<file path="src/rtl/arbiter_5_req_ctrl.sv">
// Clocked request/grant front end for the 5-way mutex arbiter: drives X4..X0,
// synchronises Y4..Y0 and runs a 4-phase handshake per client.
module arbiter_5_req_ctrl #(
   parameter int unsigned SYNC_STAGES = 2,
   parameter logic [15:0] HOLD_MAX    = 16'd255
) (
   input  logic       clk,
   input  logic       rst_n,
   input  logic [4:0] req,
   input  logic [4:0] done,
   output logic [4:0] grant,
   output logic [4:0] arb_x,
   input  logic [4:0] arb_y,
   output logic       timeout,
   output logic       err_multi
);

   typedef enum logic [1:0] {
      ST_IDLE,
      ST_REQ,
      ST_GRANT,
      ST_REL
   } state_e;

   state_e                         state_q [5];
   state_e                         state_d [5];
   logic [SYNC_STAGES-1:0][4:0]    sync_q;
   logic [SYNC_STAGES-1:0][4:0]    sync_d;
   logic [15:0]                    hold_q;
   logic [15:0]                    hold_d;
   logic [4:0]                     grant_q;
   logic [4:0]                     grant_d;
   logic [4:0]                     arb_x_q;
   logic [4:0]                     arb_x_d;
   logic                           timeout_q;
   logic                           timeout_d;
   logic                           err_q;
   logic                           err_d;
   logic [4:0]                     ys;
   logic                           any_grant;
   logic                           expire;

   assign ys = sync_q[SYNC_STAGES-1];

   always_comb begin
      sync_d    = {sync_q[SYNC_STAGES-2:0], arb_y};
      any_grant = 1'b0;
      for (int unsigned i = 0; i < 5; i++) begin
         if (state_q[i] == ST_GRANT) any_grant = 1'b1;
      end
      // Compare against the post-increment count so the holder gets exactly HOLD_MAX cycles.
      expire    = (HOLD_MAX != '0) && any_grant &&
                  (({1'b0, hold_q} + 17'd1) == {1'b0, HOLD_MAX});
      hold_d    = any_grant ? hold_q + 16'd1 : '0;
      err_d     = err_q | ($countones(ys) > 1);
      timeout_d = 1'b0;
      grant_d   = '0;
      arb_x_d   = '0;

      for (int unsigned i = 0; i < 5; i++) begin
         state_d[i] = state_q[i];
         case (state_q[i])
            ST_IDLE: begin
               if (req[i] && !ys[i]) state_d[i] = ST_REQ;
            end
            ST_REQ: begin
               if (ys[i])       state_d[i] = ST_GRANT;
               else if (!req[i]) state_d[i] = ST_REL;
            end
            ST_GRANT: begin
               if (done[i] || !req[i]) begin
                  state_d[i] = ST_REL;
               end else if (expire) begin
                  state_d[i] = ST_REL;
                  timeout_d  = 1'b1;
               end
            end
            ST_REL: begin
               if (!ys[i]) state_d[i] = ST_IDLE;
            end
            default: state_d[i] = ST_IDLE;
         endcase
         arb_x_d[i] = (state_d[i] == ST_REQ) || (state_d[i] == ST_GRANT);
         grant_d[i] = (state_d[i] == ST_GRANT);
      end
   end

   always_ff @(posedge clk or negedge rst_n) begin
      if (!rst_n) begin
         for (int unsigned i = 0; i < 5; i++) state_q[i] <= ST_IDLE;
         sync_q    <= '0;
         hold_q    <= '0;
         grant_q   <= '0;
         arb_x_q   <= '0;
         timeout_q <= 1'b0;
         err_q     <= 1'b0;
      end else begin
         for (int unsigned i = 0; i < 5; i++) state_q[i] <= state_d[i];
         sync_q    <= sync_d;
         hold_q    <= hold_d;
         grant_q   <= grant_d;
         arb_x_q   <= arb_x_d;
         timeout_q <= timeout_d;
         err_q     <= err_d;
      end
   end

   assign grant     = grant_q;
   assign arb_x     = arb_x_q;
   assign timeout   = timeout_q;
   assign err_multi = err_q;

endmodule

</file>
<file path="config.mk">
export PLATFORM = asap7
export DESIGN_NAME = arbiter_5_req_ctrl
export DESIGN_NICKNAME = d
export VERILOG_FILES = /design/src/rtl/arbiter_5_req_ctrl.sv
export SDC_FILE = /design/constraint.sdc
export NUM_CORES = 1
export LEC_CHECK = 0
export BUFFER_PORTS_ARGS = -buffer_cell BUFx2_ASAP7_75t_R
export CAP_MARGIN = 20
export CELL_PAD_IN_SITES_DETAIL_PLACEMENT = 2
export CELL_PAD_IN_SITES_GLOBAL_PLACEMENT = 2
export CORE_MARGIN = 3
export CORE_UTILIZATION = 40
export CORNER = BC
export DETAILED_ROUTE_END_ITERATION = 8
export PLACE_DENSITY = 0.86
export REMOVE_ABC_BUFFERS = 1
export SLEW_MARGIN = 40
export SYNTH_ARGS = -nofsm -noshare
export SYNTH_HDL_FRONTEND = slang
export SYNTH_SLANG_ARGS = --single-unit
</file>
<file path="constraint.sdc">
# times in ps, capacitances in fF
create_clock -name clk -period 358 [get_ports clk]
set_input_delay 17.9 -clock clk [delete_from_list [all_inputs] [get_ports clk]]
set_output_delay 17.9 -clock clk [all_outputs]
set_load 2 [all_outputs]
</file>
==> load_flow_metrics.sql, run 1 <==
INSERT INTO impl_metrics (metric_group, metric, value, unit) VALUES
('placement', 'port-buffer-count', '28', ''),
('sta', 'fin_hold_ws', '3.630', 'ps'),
('floorplan', 'floorplan.initialDensity', '41.64', '%'),
('synth', 'synth_top_area_cell', 'DFFASRHQNx1_ASAP7_75t_R', ''),
('detailed_routing', 'wl_m2', '282', 'um'),
('floorplan', 'rows', '33', ''),
('clock_tree', 'worst_skew_pair_latency', '43', 'ps'),
('clock_tree', 'cts_htree_levels', '2', ''),
('critical_path', 'critPathRequiredTime', '398', 'ps'),
('run_status', 'outcome', 'finished, final reports clean', ''),
('detailed_routing', 'avgViaCountPerCell', '5.913', ''),
('finish', 'area.growth.synth_to_final', '24.55', '%'),
('clock_tree', 'cts.reportedPaths.clkPinSlew', '34', 'ps'),
('clock_tree', 'cts_tree', 'done', ''),
('floorplan', 'coreArea', '81.31', 'um^2'),
('power_and_ir_drop', 'fin_total_pwr', '0.6445', 'mW'),
('floorplan', 'ioPinCount', '29', ''),
('synth', 'synth.area.top_cells', 'DFFASRHQNx1_ASAP7_75t_R 54%, INVx1_ASAP7_75t_R 5.6%, OAI21x1_ASAP7_75t_R 4.5%', ''),
('finish', 'fillers', '578', ''),
('detailed_routing', 'first_pass_iters', '2', ''),
('power_and_ir_drop', 'vdd_drop_max', '3.106', 'mV'),
('sta', 'final.setup_skew', '5.394', 'ps'),
('finish', 'finalNetCount', '342', ''),
('detailed_routing', 'wirelength', '721', 'um'),
('critical_path', 'timing_worst_setup_path_type', 'reg -> reg', ''),
('sta', 'fin_setup_tns', '0', 'ps'),
('detailed_routing', 'detailroute.wirelength.m4', '50', 'um'),
('synth', 'yosys_warnings', '1', ''),
('finish', 'fraction_of_final_layout_cells_with_drive_strength_greater_than_1', '29.45', '%'),
('global_routing', 'largest_net_degree_at_the_start_of_global_routing', '49', ''),
('job', 'drv.max_cap_violation_count', '0', ''),
('power_and_ir_drop', 'pwr_density_cell', '15290', 'nW/um^2'),
('detailed_routing', 'detailedRoute.firstIterationViolations', '48', ''),
('min_path', 'timing.hold.worst.class', 'in -> reg', ''),
('detailed_routing', 'wire_per_inst', '1.839', 'um'),
('clock_tree', 'clkSinkCount', '48', ''),
('finish', 'finish.utilization', '51.86', '%'),
('critical_path', 'path_cells', 'OR5x1 > OR4x2 > OR2x6 > OA21x2 > OR5x2 > AO32x1', ''),
('detailed_routing', 'via_count', '2318', ''),
('synth', 'yosysTopAreaCellShare', '53.75', '%'),
('synth', 'postSynth.topFlopCell', 'DFFASRHQNx1_ASAP7_75t_R', ''),
('sta', 'fmaxAchievable', '3.326', 'GHz'),
('critical_path', 'cpMaxStageDelayCell', 'OR5x1_ASAP7_75t_R', ''),
('placement', 'placedInstanceArea', '39.07', 'um^2'),
('critical_path', 'cpPeakStageDelay', '59', 'ps'),
('finish', 'final_area', '42.17', 'um^2'),
('synth', 'netlist_area', '33.86', 'um^2'),
('global_routing', 'grt_remaining_overflow', '0', ''),
('finish', 'seqCellArea', '18.20', 'um^2'),
('global_routing', 'globalRouteTotalUtil', '3.823', '%'),
('power_and_ir_drop', 'total_leakage_power', '18.34', 'nW'),
('sta', 'layout_min_cycle_time', '300.6', 'ps'),
('detailed_routing', 'drt.antenna.violating_nets', '0', ''),
('synth', 'async_reset_ff_share', '100.0', '%'),
('global_routing', 'first_global_vias', '2250', ''),
('sta', 'timing_worst_slew_pin_value', '84.34', 'ps'),
('sta', 'finalHoldViolCount', '0', ''),
('sta', 'rsz0062_at_grt', 'false', ''),
('finish', 'insertedDiodeCount', '0', ''),
('clock_tree', 'cts_post_setup_buffers_inserted', '0', ''),
('floorplan', 'vert_die_dim', '15.20', 'um'),
('synth', 'post_synth_num_cell_types', '31', ''),
('sta', 'setup_viol', '0', ''),
('critical_path', 'worstSetupStartpointType', 'flop', ''),
('floorplan', 'die_area', '231.0', 'um^2'),
('critical_path', 'worst-path-max-fanout', '16', ''),
('synth', 'post_synth_inst_count', '226', ''),
('critical_path', 'worst_ep_arrival_time', '340', 'ps'),
('critical_path', 'critical_path.endpoint_type', 'flop', ''),
('synth', 'synth_area_per_cell', '0.1498', 'um^2'),
('sta', 'timing_max_transition_violations_final', '0', '');
## registers in the layout, indices dropped and copies added (netlist names)
register / flops
arb_x: 5
err_multi: 1
grant: 5
hold_q: 16
state_q: 10
sync_d: 5
timeout: 1
ys: 5
## where the power goes
| part | total (mW) | switching (mW) | internal (mW) |
|---|---|---|---|
| Combinational | 0.254 | 0.143 | 0.111 |
| Sequential | 0.288 | 0.0520 | 0.236 |
| Clock | 0.103 | 0.0659 | 0.0372 |
| Total | 0.645 | 0.261 | 0.384 |
## cell type report
| class | count | share of cell area [%] |
|---|---|---|
| clock inverters | 1 | 0.2075 |
| tie cells | 48 | 4.979 |
| repair buffers | 54 | 10.51 |
| inverters | 43 | 4.461 |
| flip-flops and latches | 48 | 43.15 |
| multi-input cells | 125 | 30.67 |
| clock buffers | 7 | 1.452 |
| well taps | 66 | 4.564 |
## synthesized netlist by cell type (4+ instances only)
library cell / number
DFFASRHQNx1_ASAP7_75t_R: 48
INVx1_ASAP7_75t_R: 43
AND3x1_ASAP7_75t_R: 16
NAND2x1_ASAP7_75t_R: 15
AO21x1_ASAP7_75t_R: 13
OAI21x1_ASAP7_75t_R: 13
AND2x2_ASAP7_75t_R: 7
BUFx2_ASAP7_75t_R: 7
AND4x1_ASAP7_75t_R: 6
AOI21x1_ASAP7_75t_R: 6
NOR2x1_ASAP7_75t_R: 6
OA21x2_ASAP7_75t_R: 6
OR3x2_ASAP7_75t_R: 5
AO22x2_ASAP7_75t_R: 4
AO32x1_ASAP7_75t_R: 4
OR4x1_ASAP7_75t_R: 4
## metrics by stage
step	cells	setup WS [ps]
finish	392	57.37
global route	392	51.16
CTS	386	59.25
detailed placement	358	62.63
global placement	358	66.46
floorplan	264	79.46
## routing by layer
layer	up-vias	GRT usage, %	share of wire (%)
M6	0	0	0
M5	0	1.194	3.9
M7	-	0	0
M1	900	-	-
M3	86	7.559	50
M4	20	1.584	6.9
M2	1312	8.242	39
## final timing paths
check,start,end,slack [ps],cells after the start
min in group asynchronous,rst_n,arb_x[2]$_DFF_PN0_,9,5
worst min-delay path,done[3],state_q[2]$_DFF_PN0_,4,4
worst max-delay path,hold_q[0]$_DFF_PN0_,grant[0]$_DFF_PN0_,57,6
max in group asynchronous,rst_n,state_q[7]$_DFF_PN0_,278,7
worst max register to register,hold_q[0]$_DFF_PN0_,grant[0]$_DFF_PN0_,57,6
worst min register to register,sync_d[6]$_DFF_PN0_,ys[1]$_DFF_PN0_,32,1
## cells in the final DEF (no fill, tap or decap), drive strengths merged
| cell type | n |
|---|---|
| XOR2 | 2 |
| AOI21 | 6 |
| AND3 | 16 |
| AO32 | 4 |
| AND5 | 1 |
| OR3 | 7 |
| INV | 44 |
| NAND2 | 15 |
| AO21 | 13 |
| AND4 | 6 |
| OAI21 | 13 |
| XNOR2 | 2 |
| OA211 | 2 |
| AOI22 | 1 |
| DFFASRHQN | 48 |
| AO22 | 6 |
| OR4 | 5 |
| NOR2 | 6 |
| BUF | 61 |
| OR5 | 3 |
| OA21 | 6 |
| AND2 | 7 |
| MAJ | 1 |
| OR2 | 3 |
| TIEHI | 48 |
## worst max-delay path, delay by kind of cell, from the launching register on
family | cells | cell delay, ps
and+or+nand+nor | 4 | 184
DFF | 1 | 59
AOI/OAI and AO/OA | 2 | 50
## repair_timing
action | CTS | global route
hold buffers | 20 | 4
endpoints found under the hold margin | 11 | 24
resized for setup | 0 | 0
## cells by family after synthesis
logic type	count (synthesis)	share of synthesized area (%)
AO/OA/AOI/OAI	51	16.71
XOR/XNOR	4	1.895
adder cells (fa/ha/maj)	1	0.3876
buffers and inverters	52	7.924
flip-flops	48	53.75
other	1	0.1292
AND/OR/NAND/NOR	69	19.21
Power figures use the tool's default switching activity.
==> inputs of run 2 (changes only) <==
--- a/config.mk
+++ b/config.mk
@@ -10,10 +10,10 @@
 export CELL_PAD_IN_SITES_DETAIL_PLACEMENT = 2
 export CELL_PAD_IN_SITES_GLOBAL_PLACEMENT = 2
 export CORE_MARGIN = 3
-export CORE_UTILIZATION = 40
+export CORE_UTILIZATION = 36
 export CORNER = BC
 export DETAILED_ROUTE_END_ITERATION = 8
-export PLACE_DENSITY = 0.86
+export PLACE_DENSITY = 0.82
 export REMOVE_ABC_BUFFERS = 1
 export SLEW_MARGIN = 40
 export SYNTH_ARGS = -nofsm -noshare
==> constraint.sdc (replaced) <==
# times in ps, capacitances in fF
create_clock -name clk -period 250 [get_ports clk]
set_input_delay 12.5 -clock clk [delete_from_list [all_inputs] [get_ports clk]]
set_output_delay 12.5 -clock clk [all_outputs]
set_load 2 [all_outputs]
==> load_flow_metrics.sql, run 2 (synthesis results as in run 1) <==
INSERT INTO impl_metrics (metric_group, metric, value, unit) VALUES
('critical_path', 'timing_worst_setup_path_type', 'reg -> reg', ''),
('detailed_routing', 'avgViaCountPerCell', '5.763', ''),
('global_routing', 'globalRouteTotalUtil', '3.784', '%'),
('sta', 'setup_viol', '0', ''),
('clock_tree', 'cts_tree', 'done', ''),
('min_path', 'timing.hold.worst.class', 'in -> async', ''),
('floorplan', 'floorplan.initialDensity', '37.06', '%'),
('clock_tree', 'cts_buffers', '5', ''),
('power_and_ir_drop', 'total_leakage_power', '20.46', 'nW'),
('clock_tree', 'worst_skew_pair_latency', '45', 'ps'),
('sta', 'fin_crit_sh', '97.44', '%'),
('clock_tree', 'cts.reportedPaths.clkPinSlew', '35', 'ps'),
('clock_tree', 'clock_path_buffers', '2', ''),
('floorplan', 'coreArea', '91.34', 'um^2'),
('finish', 'post_layout_nonfiller_instances', '417', ''),
('sta', 'final.setup_skew', '5.454', 'ps'),
('floorplan', 'die_area', '246.4', 'um^2'),
('power_and_ir_drop', 'pwr_density_cell', '21850', 'nW/um^2'),
('global_routing', 'first_global_vias', '2405', ''),
('critical_path', 'path_buf_inv', '3', ''),
('sta', 'fmaxAchievable', '4.105', 'GHz'),
('clock_tree', 'clkSinkCount', '48', ''),
('finish', 'insertedDiodeCount', '0', ''),
('global_routing', 'grt_remaining_overflow', '0', ''),
('critical_path', 'cpMaxStageDelayCell', 'DFFASRHQNx1_ASAP7_75t_R', ''),
('sta', 'timing_max_transition_violations_final', '0', ''),
('finish', 'fillers', '626', ''),
('sta', 'timing_worst_slew_pin_value', '168.1', 'ps'),
('detailed_routing', 'drt.antenna.violating_nets', '0', ''),
('finish', 'max_flop_register', 'hold_q', ''),
('finish', 'area.growth.synth_to_final', '28.90', '%'),
('placement', 'dpl.cell_count', '377', ''),
('global_routing', 'largest_net_degree_at_the_start_of_global_routing', '49', ''),
('critical_path', 'worst_ep_arrival_time', '285', 'ps'),
('floorplan', 'ioPinCount', '29', ''),
('run_status', 'outcome', 'finished, final reports clean', ''),
('floorplan', 'rows', '35', ''),
('placement', 'placedInstanceArea', '40.56', 'um^2'),
('detailed_routing', 'first_pass_iters', '4', ''),
('critical_path', 'critical_path.endpoint_type', 'flop', ''),
('finish', 'final_area', '43.64', 'um^2'),
('placement', 'hpwlAfterDp', '566.8', 'um'),
('finish', 'final_common_cell', 'BUFx2_ASAP7_75t_R', ''),
('detailed_routing', 'detailedRoute.firstIterationViolations', '37', ''),
('sta', 'rsz0062_at_grt', 'false', ''),
('clock_tree', 'cts_root_buffer', 'BUFx2_ASAP7_75t_R', ''),
('detailed_routing', 'drc', '0', ''),
('clock_tree', 'cts_htree_levels', '2', ''),
('placement', 'port-buffer-count', '28', ''),
('finish', 'biggestRegsByFlops', 'hold_q (16), state_q (10)', ''),
('sta', 'layout_min_cycle_time', '243.6', 'ps'),
('sta', 'worst_slew_margin_rel', '47.46', '%'),
('floorplan', 'chipWidth', '15.70', 'um'),
('job', 'drv.max_cap_violation_count', '0', ''),
('placement', 'routabilityCongestion', '0.5294', ''),
('finish', 'fraction_of_final_layout_cells_with_drive_strength_greater_than_1', '33.72', '%'),
('critical_path', 'path_cells', 'OR5x1 > BUFx6f > OR3x1 > XOR2x2 > INVx1 > OR5x2 > BUFx6f > AO32x1', ''),
('critical_path', 'worst-path-max-fanout', '16', ''),
('finish', 'finalNetCount', '363', ''),
('detailed_routing', 'wirelength', '764', 'um'),
('floorplan', 'vert_die_dim', '15.70', 'um'),
('critical_path', 'critPathRequiredTime', '291', 'ps'),
('detailed_routing', 'via_count', '2403', ''),
('detailed_routing', 'wire_per_inst', '1.832', 'um'),
('critical_path', 'cpPeakStageDelay', '48', 'ps'),
('critical_path', 'critical_path.top_delay_family', 'simple AND/OR/NAND/NOR gates', ''),
('critical_path', 'worstSetupStartpointType', 'flop', ''),
('global_routing', 'grt_pass1_wl', '1.215', 'mm'),
('sta', 'finalHoldViolCount', '0', ''),
('finish', 'final_cell_mix', '62 x BUFx2_ASAP7_75t_R, 48 x DFFASRHQNx1_ASAP7_75t_R, 48 x TIEHIx1_ASAP7_75t_R, 43 x INVx1_ASAP7_75t_R', ''),
('clock_tree', 'post_cts.resized_instances', '0', ''),
('finish', 'largest_register_ffs', '16', ''),
('power_and_ir_drop', 'vdd_drop_max', '5.410', 'mV'),
('critical_path', 'critical-path-top-cell-by-count', 'BUFx6f_ASAP7_75t_R', '');
run 2: cell count changes in the layout (fill, tap and decap cells not counted), sizes merged:
cell	change
INV	+2
BUF	+19
run 2: layer usage:
metal,wire [um],track usage [%]
M7,0,0
M5,17,0.8725
M3,379,7.683
M6,0,0
M2,311,8.050
M4,56,1.702
run 2: timing repair:
| item | CTS | global route |
|---|---|---|
| endpoints found under the setup margin | 15 | 5 |
| hold buffers | 28 | 1 |
| setup buffers | 1 | 2 |
| pin swaps | 1 | 1 |
| endpoints found under the hold margin | 37 | 1 |
run 2: worst paths after layout:
path | start | endpoint | cells after the start | slack [ps]
min reg2reg | sync_d[7]$_DFF_PN0_ | ys[2]$_DFF_PN0_ | 1 | 32
max | hold_q[4]$_DFF_PN0_ | grant[0]$_DFF_PN0_ | 8 | 6
max reg2reg | hold_q[4]$_DFF_PN0_ | grant[0]$_DFF_PN0_ | 8 | 6
min | rst_n | arb_x[2]$_DFF_PN0_ | 2 | 0.8
min in group clk | done[2] | grant[2]$_DFF_PN0_ | 4 | 2
max in group asynchronous | rst_n | sync_d[7]$_DFF_PN0_ | 2 | 209
run 2: through the flow:
stage	worst slack, ps	util, %	hold WS, ps	total power [mW]	TNS (ps)
floorplan	-28.54	-	-4.404	0.6875	-361.4
global placement	-2.929	44.41	13.63	0.8024	-4.480
detailed placement	-6.823	44.41	13.75	0.8139	-26.67
CTS	5.627	47.50	1.146	0.9603	0
global route	0.5969	47.77	0.2867	0.9925	0
finish	6.401	47.77	0.8286	0.9535	0
run 2: worst register-to-register path, stage by stage (launching register included):
cell and delay (ps):
DFFASRHQNx1_ASAP7_75t_R 48, OR5x1_ASAP7_75t_R 39, BUFx6f_ASAP7_75t_R 17, OR3x1_ASAP7_75t_R 25, XOR2x2_ASAP7_75t_R 27, INVx1_ASAP7_75t_R 6
OR5x2_ASAP7_75t_R 32, BUFx6f_ASAP7_75t_R 18, AO32x1_ASAP7_75t_R 29
run 2: layout make-up:
| type | count | area (um^2) | area share, % |
|---|---|---|---|
| flip-flops and latches | 48 | 18.20 | 41.70 |
| multi-input cells | 125 | 12.93 | 29.64 |
| repair buffers | 75 | 5.847 | 13.40 |
| tie cells | 48 | 2.100 | 4.811 |
| well taps | 70 | 2.041 | 4.678 |
| inverters | 43 | 1.881 | 4.310 |
| clock buffers | 5 | 0.3645 | 0.8353 |
| clock inverters | 3 | 0.2770 | 0.6348 |
run 2: power by group:
part / switching (mW) / total (mW) / internal, mW
Clock: 0.103 / 0.140 / 0.0372
Sequential: 0.0581 / 0.396 / 0.338
Combinational: 0.231 / 0.417 / 0.186
Total: 0.393 / 0.954 / 0.561
==> inputs of run 3 (changes only) <==
--- a/config.mk
+++ b/config.mk
@@ -13,6 +13,7 @@
 export CORE_UTILIZATION = 36
 export CORNER = BC
 export DETAILED_ROUTE_END_ITERATION = 8
+export MAX_ROUTING_LAYER = M5
 export PLACE_DENSITY = 0.82
 export REMOVE_ABC_BUFFERS = 1
 export SLEW_MARGIN = 40
==> load_flow_metrics.sql, run 3 (synthesis results as in run 1) <==
INSERT INTO impl_metrics (metric_group, metric, value, unit) VALUES
('finish', 'largest_register_ffs', '16', ''),
('global_routing', 'first_global_vias', '2444', ''),
('detailed_routing', 'avgViaCountPerCell', '5.878', ''),
('min_path', 'whs_path_depth', '4', ''),
('floorplan', 'floorplan.initialDensity', '37.06', '%'),
('sta', 'fin_crit_sh', '98.55', '%'),
('power_and_ir_drop', 'power_switching_share', '39.77', '%'),
('critical_path', 'timing_worst_setup_path_type', 'reg -> reg', ''),
('run_status', 'outcome', 'finished, final reports clean', ''),
('global_routing', 'gr-usage-m3', '7.442', '%'),
('global_routing', 'globalRouteTotalUtil', '4.796', '%'),
('detailed_routing', 'wire_per_inst', '1.880', 'um'),
('min_path', 'hold-path-endpoint', 'sync_d[8]$_DFF_PN0_', ''),
('power_and_ir_drop', 'clock_power_share', '16.1', '%'),
('floorplan', 'die_area', '246.4', 'um^2'),
('clock_tree', 'worst_skew_pair_latency', '43', 'ps'),
('power_and_ir_drop', 'p_int', '0.5883', 'mW'),
('placement', 'pre_cts_ws', '-7.529', 'ps'),
('critical_path', 'timing.reg2reg.worst_path_depth', '8', ''),
('job', 'drv.max_cap_violation_count', '0', ''),
('sta', 'timing_worst_slew_pin_value', '174.8', 'ps'),
('critical_path', 'cpMaxStageDelayCell', 'DFFASRHQNx1_ASAP7_75t_R', ''),
('critical_path', 'worst_ep_arrival_time', '287', 'ps'),
('power_and_ir_drop', 'share_seq_of_total_power', '40.6', '%'),
('detailed_routing', 'drc', '0', ''),
('clock_tree', 'cts_tree', 'done', ''),
('critical_path', 'worst_r2r_endpoint', 'grant[1]$_DFF_PN0_', ''),
('clock_tree', 'cts.reportedPaths.clkPinSlew', '34', 'ps'),
('critical_path', 'critPathRequiredTime', '291', 'ps'),
('placement', 'port-buffer-count', '28', ''),
('detailed_routing', 'detailedRoute.firstIterationViolations', '35', ''),
('placement', 'routabilityCongestion', '0.5671', ''),
('floorplan', 'vert_die_dim', '15.70', 'um'),
('sta', 'worst_slew_margin_rel', '45.39', '%'),
('detailed_routing', 'wirelength', '784', 'um'),
('power_and_ir_drop', 'vdd_drop_max', '6.151', 'mV'),
('global_routing', 'grt_util_m2', '7.829', '%'),
('critical_path', 'worst-path-max-fanout', '7', ''),
('min_path', 'hp-start', 'arb_y[3]', ''),
('finish', 'finalNetCount', '363', ''),
('floorplan', 'chipWidth', '15.70', 'um'),
('global_routing', 'gr-usage-m4', '1.638', '%'),
('min_path', 'timing.hold.worst.class', 'in -> reg', ''),
('power_and_ir_drop', 'p_sw', '0.3884', 'mW'),
('sta', 'layout_min_cycle_time', '246.4', 'ps'),
('sta', 'rsz0062_at_grt', 'true', ''),
('critical_path', 'critical_path.top_delay_family', 'simple AND/OR/NAND/NOR gates', ''),
('power_and_ir_drop', 'p_comb_share', '43.3', '%'),
('sta', 'timing_max_transition_violations_final', '0', ''),
('placement', 'hpwlAfterDp', '563.3', 'um'),
('critical_path', 'cpPeakStageDelay', '47', 'ps'),
('critical_path', 'critical-path-top-cell-by-count', 'BUFx6f_ASAP7_75t_R', ''),
('clock_tree', 'cts_htree_levels', '2', ''),
('critical_path', 'critical_path.endpoint_type', 'flop', ''),
('global_routing', 'grt_remaining_overflow', '0', ''),
('floorplan', 'ioPinCount', '29', ''),
('clock_tree', 'clock_path_buffers', '2', ''),
('global_routing', 'gr-max-usage-layer', 'M2', ''),
('sta', 'setup_viol', '0', ''),
('clock_tree', 'cts_root_buffer', 'BUFx2_ASAP7_75t_R', ''),
('clock_tree', 'cts_buffers', '5', ''),
('clock_tree', 'clkSinkCount', '48', ''),
('sta', 'fmaxAchievable', '4.059', 'GHz'),
('power_and_ir_drop', 'total_leakage_power', '21.28', 'nW'),
('critical_path', 'worstSetupStartpointType', 'flop', ''),
('critical_path', 'path_buf_inv', '3', ''),
('detailed_routing', 'first_pass_iters', '3', ''),
('sta', 'fin_hold_ws', '1.253', 'ps'),
('detailed_routing', 'drt.antenna.violating_nets', '0', ''),
('finish', 'insertedDiodeCount', '0', ''),
('finish', 'area.growth.synth_to_final', '29.67', '%'),
('sta', 'finalWorstSetupSlack', '3.619', 'ps'),
('critical_path', 'path_cells', 'OR5x1 > BUFx6f > OR3x1 > XOR2x2 > INVx1 > OR5x2 > BUFx6f > AO32x1', ''),
('detailed_routing', 'via_count', '2451', ''),
('finish', 'final_cell_mix', '56 x BUFx2_ASAP7_75t_R, 48 x DFFASRHQNx1_ASAP7_75t_R, 48 x TIEHIx1_ASAP7_75t_R, 43 x INVx1_ASAP7_75t_R, 21 x BUFx3_ASAP7_75t_R', ''),
('finish', 'max_flop_register', 'hold_q', ''),
('power_and_ir_drop', 'pwr_density_cell', '22250', 'nW/um^2'),
('finish', 'fraction_of_final_layout_cells_with_drive_strength_greater_than_1', '33.72', '%'),
('critical_path', 'instance_count_on_the_critical_path', '8', ''),
('floorplan', 'rows', '35', ''),
('critical_path', 'worst_r2r_startpoint', 'hold_q[1]$_DFF_PN0_', ''),
('floorplan', 'coreArea', '91.34', 'um^2'),
('power_and_ir_drop', 'fin_total_pwr', '0.9768', 'mW'),
('global_routing', 'grt_pass1_wl', '1.186', 'mm'),
('sta', 'final.setup_skew', '4.664', 'ps'),
('finish', 'final_common_cell', 'BUFx2_ASAP7_75t_R', ''),
('finish', 'biggestRegsByFlops', 'hold_q (16), state_q (10)', ''),
('sta', 'fin_setup_tns', '0', 'ps'),
('sta', 'finalHoldViolCount', '0', ''),
('global_routing', 'largest_net_degree_at_the_start_of_global_routing', '49', ''),
('critical_path', 'r2r_slack', '4', 'ps');
==> run 3: cell types whose count changed in the layout (fill, tap and decap cells not counted), sizes merged <==
cell  before  now
BUF       80   81
INV       46   45
==> run 3: power by group through the flow <==
stage               logic [mW]  clock network (mW)  registers (mW)
floorplan                0.278                   0           0.410
global route             0.448               0.167           0.401
detailed placement       0.409                   0           0.404
finish                   0.423               0.158           0.396
CTS                      0.417               0.160           0.397
global placement         0.401                   0           0.401
==> run 3: worst min-delay path: cells and delay by family <==
family | cells | cell delay (ps)
buffers and inverters | 4 | 47
==> run 3: worst max-delay path by stage <==
stage                        start                 end
6_report       hold_q[1]$_DFF_PN0_  grant[1]$_DFF_PN0_
5_1_grt        hold_q[3]$_DFF_PN0_  grant[1]$_DFF_PN0_
4_1_cts        hold_q[0]$_DFF_PN0_  grant[1]$_DFF_PN0_
3_5_place_dp   hold_q[0]$_DFF_PN0_  grant[1]$_DFF_PN0_
3_3_place_gp   hold_q[0]$_DFF_PN0_  grant[1]$_DFF_PN0_
2_1_floorplan  hold_q[1]$_DFF_PN0_  grant[1]$_DFF_PN0_
==> run 3: routing by layer <==
layer  share of wire (%)  up-vias  wire (um)
M1                     -      942          -
M2                    40     1416        315
M3                    50       77        391
M4                   7.5       16         59
M5                   2.3        0         18
M6                     0        0          0
M7                     0        -          0
==> run 3: what timing repair did <==
item,CTS,global route
cloned,0,1
hold buffers,22,1
pin swaps,1,7
setup endpoints to repair,16,6
hold endpoints to repair,31,1
gates resized for setup,0,1
setup buffers,2,6
==> run 3: layout make-up <==
| cell class | instances | area, um^2 |
|---|---|---|
| Clock buffer | 6 | 0.5978 |
| Tie cell | 48 | 2.100 |
| Sequential cell | 48 | 18.20 |
| Inverter | 43 | 1.881 |
| Multi-Input combinational cell | 125 | 12.93 |
| Timing Repair Buffer | 75 | 5.992 |
| Tap cell | 70 | 2.041 |
| Fill cell | 629 | 47.44 |
| Clock inverter | 2 | 0.1604 |
==> run 3: per-stage QoR <==
stage          cell area [um^2]  std cells  util [%]
2_1_floorplan             35.11        264         -
3_3_place_gp              40.56        377     44.41
3_5_place_dp              40.56        377     44.41
4_1_cts                   43.16        409     47.25
5_1_grt                   43.90        417     48.06
6_report                  43.90        417     48.06
